$ cat src/rtl/song_addr_sequencer.sv
// Multi-slot sample-address sequencer between the song FSM and the ZBT port.
// Optional build macro LOOP_PLAYBACK_EN: playback wraps to the slot base instead of finishing.
module song_addr_sequencer #(
  parameter int ADDR_W    = 19,
  parameter int NUM_SLOTS = 12,
  parameter int SEL_W     = 4,
  parameter int SLOT_SIZE = 40000,
  parameter int LEN_W     = 16,
  parameter int BASE_ADDR = 0,
  parameter int DECIM     = 6
) (
  input  logic              clk,
  input  logic              reset,
  input  logic              sample_strobe,
  input  logic              start,
  input  logic              pause,
  input  logic              record_mode,
  input  logic [SEL_W-1:0]  slot_sel,
  output logic [ADDR_W-1:0] mem_addr,
  output logic              mem_strobe,
  output logic              mem_we,
  output logic              busy,
  output logic              song_done,
  output logic              bad_slot,
  output logic [LEN_W-1:0]  slot_len
);

`ifdef LOOP_PLAYBACK_EN
  localparam bit LOOP_EN = 1'b1;
`else
  localparam bit LOOP_EN = 1'b0;
`endif

  localparam int DCNT_W = $clog2(DECIM + 1);

  typedef enum logic [1:0] {IDLE, RUN, PAUSE, DONE} state_t;

  state_t            state;
  logic [DCNT_W-1:0] dcnt;
  logic [SEL_W-1:0]  sel_q;
  logic              rec_q;
  logic [LEN_W-1:0]  len_q [NUM_SLOTS];
  logic [ADDR_W-1:0] base_q;
  logic [ADDR_W-1:0] end_addr;
  logic              sel_ok;

  function automatic logic [ADDR_W-1:0] slot_base(input logic [SEL_W-1:0] s);
    return ADDR_W'(BASE_ADDR + 32'(s) * SLOT_SIZE);
  endfunction

  function automatic logic [LEN_W-1:0] len_sat_inc(input logic [LEN_W-1:0] l);
    if (l >= LEN_W'(SLOT_SIZE))
      return l;
    else
      return l + LEN_W'(1);
  endfunction

  // A record take may fill the whole slot; playback stops at the last recorded word.
  always_comb begin
    base_q   = slot_base(sel_q);
    end_addr = rec_q ? base_q + ADDR_W'(SLOT_SIZE - 1)
                     : base_q + ADDR_W'(len_q[sel_q]) - ADDR_W'(1);
  end

  assign sel_ok    = 32'(slot_sel) < NUM_SLOTS;
  assign busy      = (state == RUN) || (state == PAUSE);
  assign song_done = (state == IDLE) || (state == DONE);
  assign slot_len  = len_q[sel_q];

  always_ff @(posedge clk) begin
    if (reset) begin
      state      <= IDLE;
      mem_addr   <= ADDR_W'(BASE_ADDR);
      mem_strobe <= 1'b0;
      mem_we     <= 1'b0;
      bad_slot   <= 1'b0;
      dcnt       <= '0;
      sel_q      <= '0;
      rec_q      <= 1'b0;
      for (int i = 0; i < NUM_SLOTS; i++) len_q[i] <= '0;
    end else begin
      bad_slot <= 1'b0;
      if (start && sel_ok) begin
        // A valid start overrides everything, including a commit in flight.
        sel_q      <= slot_sel;
        rec_q      <= record_mode;
        mem_addr   <= slot_base(slot_sel);
        dcnt       <= '0;
        mem_strobe <= 1'b0;
        mem_we     <= 1'b0;
        if (record_mode) begin
          len_q[slot_sel] <= '0;
          state           <= RUN;
        end else if (len_q[slot_sel] == '0) begin
          state <= DONE;
        end else begin
          state <= RUN;
        end
      end else begin
        if (start) bad_slot <= 1'b1;
        unique case (state)
          RUN: begin
            if (mem_strobe) begin
              // Commit edge: runs to completion even if pause rose this cycle.
              mem_strobe <= 1'b0;
              mem_we     <= 1'b0;
              if (rec_q) len_q[sel_q] <= len_sat_inc(len_q[sel_q]);
              if (mem_addr == end_addr) begin
                if (LOOP_EN && !rec_q) begin
                  mem_addr <= base_q;
                  if (pause) state <= PAUSE;
                end else begin
                  state <= DONE;
                end
              end else begin
                mem_addr <= mem_addr + ADDR_W'(1);
                if (pause) state <= PAUSE;
              end
            end else if (pause) begin
              state <= PAUSE;
            end else if (sample_strobe) begin
              if (dcnt == DCNT_W'(DECIM - 1)) begin
                dcnt       <= '0;
                mem_strobe <= 1'b1;
                mem_we     <= rec_q;
              end else begin
                dcnt <= dcnt + DCNT_W'(1);
              end
            end
          end
          PAUSE: begin
            if (!pause) state <= RUN;
          end
          default: begin
          end
        endcase
      end
    end
  end

endmodule

$ cat config.mk
export PLATFORM = ihp-sg13g2
export DESIGN_NAME = song_addr_sequencer
export DESIGN_NICKNAME = d
export VERILOG_FILES = /design/src/rtl/song_addr_sequencer.sv
export SDC_FILE = /design/constraint.sdc
export NUM_CORES = 1
export LEC_CHECK = 0
export ABC_AREA = 1
export ABC_CLOCK_PERIOD_IN_PS = 3100
export BUFFER_PORTS_ARGS = -buffer_cell sg13g2_buf_4
export CAP_MARGIN = 20
export CORE_MARGIN = 17
export CORE_UTILIZATION = 40
export DETAILED_ROUTE_END_ITERATION = 8
export PLACE_DENSITY_LB_ADDON = 0.12
export SLEW_MARGIN = 20
export SYNTH_ARGS = -nofsm -noshare
export SYNTH_HDL_FRONTEND = slang
export SYNTH_SLANG_ARGS = --single-unit
$ cat constraint.sdc
create_clock -name clk -period 3.1 [get_ports clk]
set_input_delay 0.155 -clock clk [delete_from_list [all_inputs] [get_ports clk]]
set_output_delay 0.155 -clock clk [all_outputs]
set_load 0.05 [all_outputs]
# Word-level counts from Yosys, hierarchy flattened
# Memories as Yosys holds them, arrays and structs flattened. A register that Yosys moved wholly into a read port is not among the register bits.
# Cells that the tools add are included.
# W data, S select, Z words.
word_totals:
  reg_bits: 32
  mem_bits_rw: 192
  input_bits: 10
  out_inout_bits: 40
  elab_cells: 98
  memories: 1
memory_table:
  columns: ["memory", "depth", "width", "read_ports", "rd_clocked_by_memory_dff", "wr", "line_no", "source"]
  rows:
  - ["len_q", 12, 16, 2, 1, 12, "42", "logic [LEN_W-1:0] len_q [NUM_SLOTS];"]
classes:
  add_sub_neg: 6
  mul: 2
  order_cmp: 2
  n_eq_ne: 8
  mux: 49
  n_bitwise: 3
  n_reduce_logical: 18
op_table:
  columns: ["operator", "count"]
  rows:
  - ["$mux W16", 8]
  - ["$mux W19", 5]
  - ["$reduce_or A16 Y1", 2]
  - ["$mul A4 B10 Y13 const B", 2]
  - ["$mux W1", 23]
  - ["$add A19 B1 Y19 const B", 1]
  - ["$add A19 B16 Y19", 1]
  - ["$add A19 B16 Y19 const B", 1]
  - ["$eq A19 B19 Y1", 1]
  - ["$sub A19 B1 Y19 const B", 1]
  - ["$add A16 B1 Y16 const B", 1]
  - ["$ge A16 B16 Y1 const B", 1]
  - ["$logic_not A16 Y1", 1]
  - ["$mux W4", 4]
  - ["$mux W2", 7]
  - ["$reduce_and A4 Y1", 2]
  - ["$reduce_bool A2 Y1", 4]
  - ["$reduce_and A3 Y1", 2]
  - ["$eq A2 B2 Y1 const B", 2]
  - ["$lt A4 B4 Y1 const B", 1]
  - ["$pmux W2 S2", 1]
  - ["$add A3 B1 Y3 const B", 1]
  - ["$eq A3 B3 Y1 const B", 1]
  - ["$mux W3", 1]
  - ["11 further kinds", 14]

# Longest topological paths before layout
logic_depth:
  depth_word: 9
  depth_mapped: 42
  depth_no_buf: 37

# Least setup slack after synthesis
# OpenSTA, ideal clock, no wires.
synth_path:
  path_type: "register -> register"
  from: "register (tool-made name)"
  to: "register mem_addr[16]"
  setup_ns: 0.120
  t_arrival_ns: 3.009
  required_time_ns: 2.980
  path_slack_ns: -0.029
  path_stages_with_launch: 36
  n_path_buf: 10
  synth_period_minus_slack_ns: 3.129
  cell_sequence: "dfrbpq_1 -> buf_16 -> inv_16 -> buf_16 -> buf_8 -> buf_8 -> buf_4 -> buf_4 -> buf_8 -> o21ai_1 -> a21oi_1 -> nor2_1 -> o21ai_1 -> nand3_1 -> nand2_1 -> xor2_1 -> or2_1 -> buf_1 -> nand2_1 -> nand3_1 -> nand2_1 -> o21ai_1 -> xnor2_1 -> nor2_1 -> nand3_1 -> nor2_2 -> nor2b_1 -> nand2_1 -> nor2_2 -> nand2_2 -> buf_8 -> nand2_2 -> nand2_2 -> buf_8 -> o21ai_1 -> nor2b_2"
synth_lines:
  columns: ["item", "line_no", "source"]
  rows:
  - ["to (signal assigned)", "73", "mem_addr <= ADDR_W'(BASE_ADDR);"]
  - ["to (signal assigned)", "87", "mem_addr <= slot_base(slot_sel);"]
  - ["to (signal assigned)", "110", "mem_addr <= base_q;"]
  - ["to (decl)", "19", "output logic [ADDR_W-1:0] mem_addr,"]

==> metrics.csv <==
metric,value,unit
outcome,"finished, violations left",
failing checks,negative setup slack,
setup_tns,-8760,ps
site row count,73,
final hold vios,0,
CP max stage delay,250,ps
crit end category,flop,
CP Class,reg -> reg,
width of the die,314,um
GRT Util Overall,11.3,%
Final Max Slew Viols,0,
first-pass GRT wire length,126000,um
vias in the first global route,16700,
Critical Path AT,3690,ps
antenna violations before repair,0,
number of DRC markers in iteration 0,1043,
Final WS setup,-425,ps
Longest Clk Path Bufs,3,
cell area after synthesis,0.0313,mm2
Die H,314,um
Slew Limit Headroom,82.8,%
fraction of layout cells with a size suffix above 1,11.8,%
Yosys warnings,1,
largest net degree at the start of global routing,9,
"Max stage delay cell, worst path",nand3_1,
library cells used by synthesis,39,
I/O pin cnt,50,
Placed Cells,2730,
final WL,86100,um
hold slack,112,ps
CTS sink cnt,292,
Clock Latency Late Sink,280,ps
Via Count,16800,
Non-Filler Instances,2819,
port bufs,49,
final period utilization,114,%
Top delay family on crit path,simple AND/OR/NAND/NOR gates,
Area Growth Syn to Fin,22.6,%
CP required,3260,ps
Final nets,2827,
filler instances,4685,
Slew @ Worst Pin,431,ps
Starting Density,40.6,%
core footprint,0.0771,mm2
Peak Freq,284,MHz
Synth Register Bits,292,
post-layout min period,3530,ps
sequential fraction of the synthesis area,45.7,%
P_leak,2600,nW
cells after synthesis,2245,
gpl congestion,0.544,
syn_area_per_cell,13.9,um2
die area,0.0984,mm2
GRT overflow,0,
Setup Skew,13.7,ps
PD cells,256,mW/mm2
Max Cap Viol,0,
pre-CTS setup slack,-492,ps
CTS tree,done,
design area,0.0384,mm2
Final ANT Viol Nets,0,
"Cell Area, Placed",0.0354,mm2
routed length on Metal4,3000,um
unrepaired setup endpoints after global routing,yes,
Final setup viols,42,
Worst setup SP type,flop,
Antenna Cells,0,
Tapcells,0,
DRC viols,0,
Metal3 WL post-DR,42000,um
H-tree lvl count,3,
WL Metal2,40900,um
worst path bufs/invs,6,
Detailed Place HPWL,69100,um
CP dominant cell by count,nand2_2,
clock root cell,buf_16,
maximum vdd drop,11.3,mV
clock slew at reported path FFs,30,ps
total CTS buffers,46,
worst hold path type,in -> reg,
DR vias/cell,5.97,
DR WL/cell,30.5,um
CP Max Fanout,8,
pins over their fanout limit,0,
"Top FF cell, synth",dfrbpq_1,
TritonRoute pass-1 iters,5,
## worst paths after layout
path,from,endpoint,slack (ps),cells past startpoint
max reg2reg,flop,mem_addr[15],-430,37
max,flop,mem_addr[15],-430,37
min reg2reg,len_q[7][12],len_q[7][12],290,2
min,record_mode,rec_q,110,3
## placed cells by master (no fill, tap or decap), types with 2 or more instances in the layout
master	netlist	layout
nand2_1	515	501
o21ai_1	378	378
tiehi	1	292
dfrbpq_1	292	290
buf_1	128	241
nand3_1	189	189
inv_1	164	164
a21oi_1	125	119
buf_4	16	92
nor2_1	99	90
buf_16	6	56
buf_2	24	54
nand2_2	33	47
nor4_1	45	43
nor3_1	40	36
buf_8	22	34
nand2b_1	29	28
xnor2_1	26	26
nand4_1	19	19
nor2_2	5	14
xor2_1	12	12
nand3b_1	11	11
nor2b_1	14	10
a22oi_1	10	10
a21oi_2	2	8
nor2b_2	4	8
and2_1	7	7
a21o_1	6	6
nand2b_2	4	5
nor3_2	1	5
or2_1	4	4
inv_4	3	3
a221oi_1	3	3
inv_2	2	2
nor4_2	0	2
or4_1	2	2
dfrbpq_2	0	2
## where the power goes
part           internal, mW  switching (mW)
sequential             5.14          0.0221
clock                  2.30            1.21
combinational         0.432           0.719
total                  7.87            1.95
## what timing repair did
item	in CTS	in global routing
pin swaps	20	21
setup buffers	30	10
hold buffers	1	0
endpoints found under the setup margin	106	152
resized for setup	26	51
endpoints found under the hold margin	1	0
## stage by stage
stage	util (%)	power, mW
CTS	49.4	9.80
floorplan	-	5.93
finish	49.8	9.82
global placement	46.0	6.28
global route	49.8	10.1
detailed placement	46.0	6.29
## synthesized netlist by cell type (5+ instances only)
master    count  area [um2]
inv_1       164         893
xor2_1       12         174
nor2_2        5        54.4
buf_4        16         232
buf_1       128         929
o21ai_1     378        3430
nor3_1       40         363
nand2_2      33         359
and2_1        7        63.5
a21oi_1     125        1130
a22oi_1      10         108
nand2b_1     29         263
dfrbpq_1    292       14300
nand3_1     189        1710
xnor2_1      26         377
nor2_1       99         719
buf_2        24         218
buf_16        6         272
nand4_1      19         207
buf_8        22         519
nand2_1     515        3740
nor4_1       45         490
nand3b_1     11         140
a21o_1        6        76.2
nor2b_1      14         127
## cell families after synthesis
family                 share of synthesized area, %
other                                        0.0232
buffers and inverters                          10.0
XOR/XNOR                                       1.76
multiplexers                                 0.0580
AO/OA/AOI/OAI                                  15.4
AND/OR/NAND/NOR                                27.0
flip-flops                                     45.7
## registers in the layout, indices dropped and copies added, names as in the netlist, named ones only
signal and cells:
mem_we 1, mem_strobe 1, len_q 256, sel_q 4, state 2, mem_addr 19
rec_q 1, dcnt 3, bad_slot 1
## routing by layer
metal	vias to the layer above	GRT usage, %	part of all wire (%)
Metal1	8495	-	-
Metal2	7833	25.3	48
Metal3	478	20.2	49
Metal4	10	0.199	3.5
Metal5	-	0.0663	0.19
## layout make-up
type,instances,area [um2],share of cell area (%)
clock buffers,49,2220,5.79
clock inverters,1,10.9,0.0284
inverters,170,982,2.56
multi-input cells,1586,14000,36.6
flip-flops and latches,292,14300,37.3
tie cells,292,2120,5.52
repair buffers,429,4710,12.3
## worst min-delay path: stages
cell and delay (ps):
buf_4 60, nand3_1 80, o21ai_1 50
No activity file was read; power rests on OpenSTA's default activity.
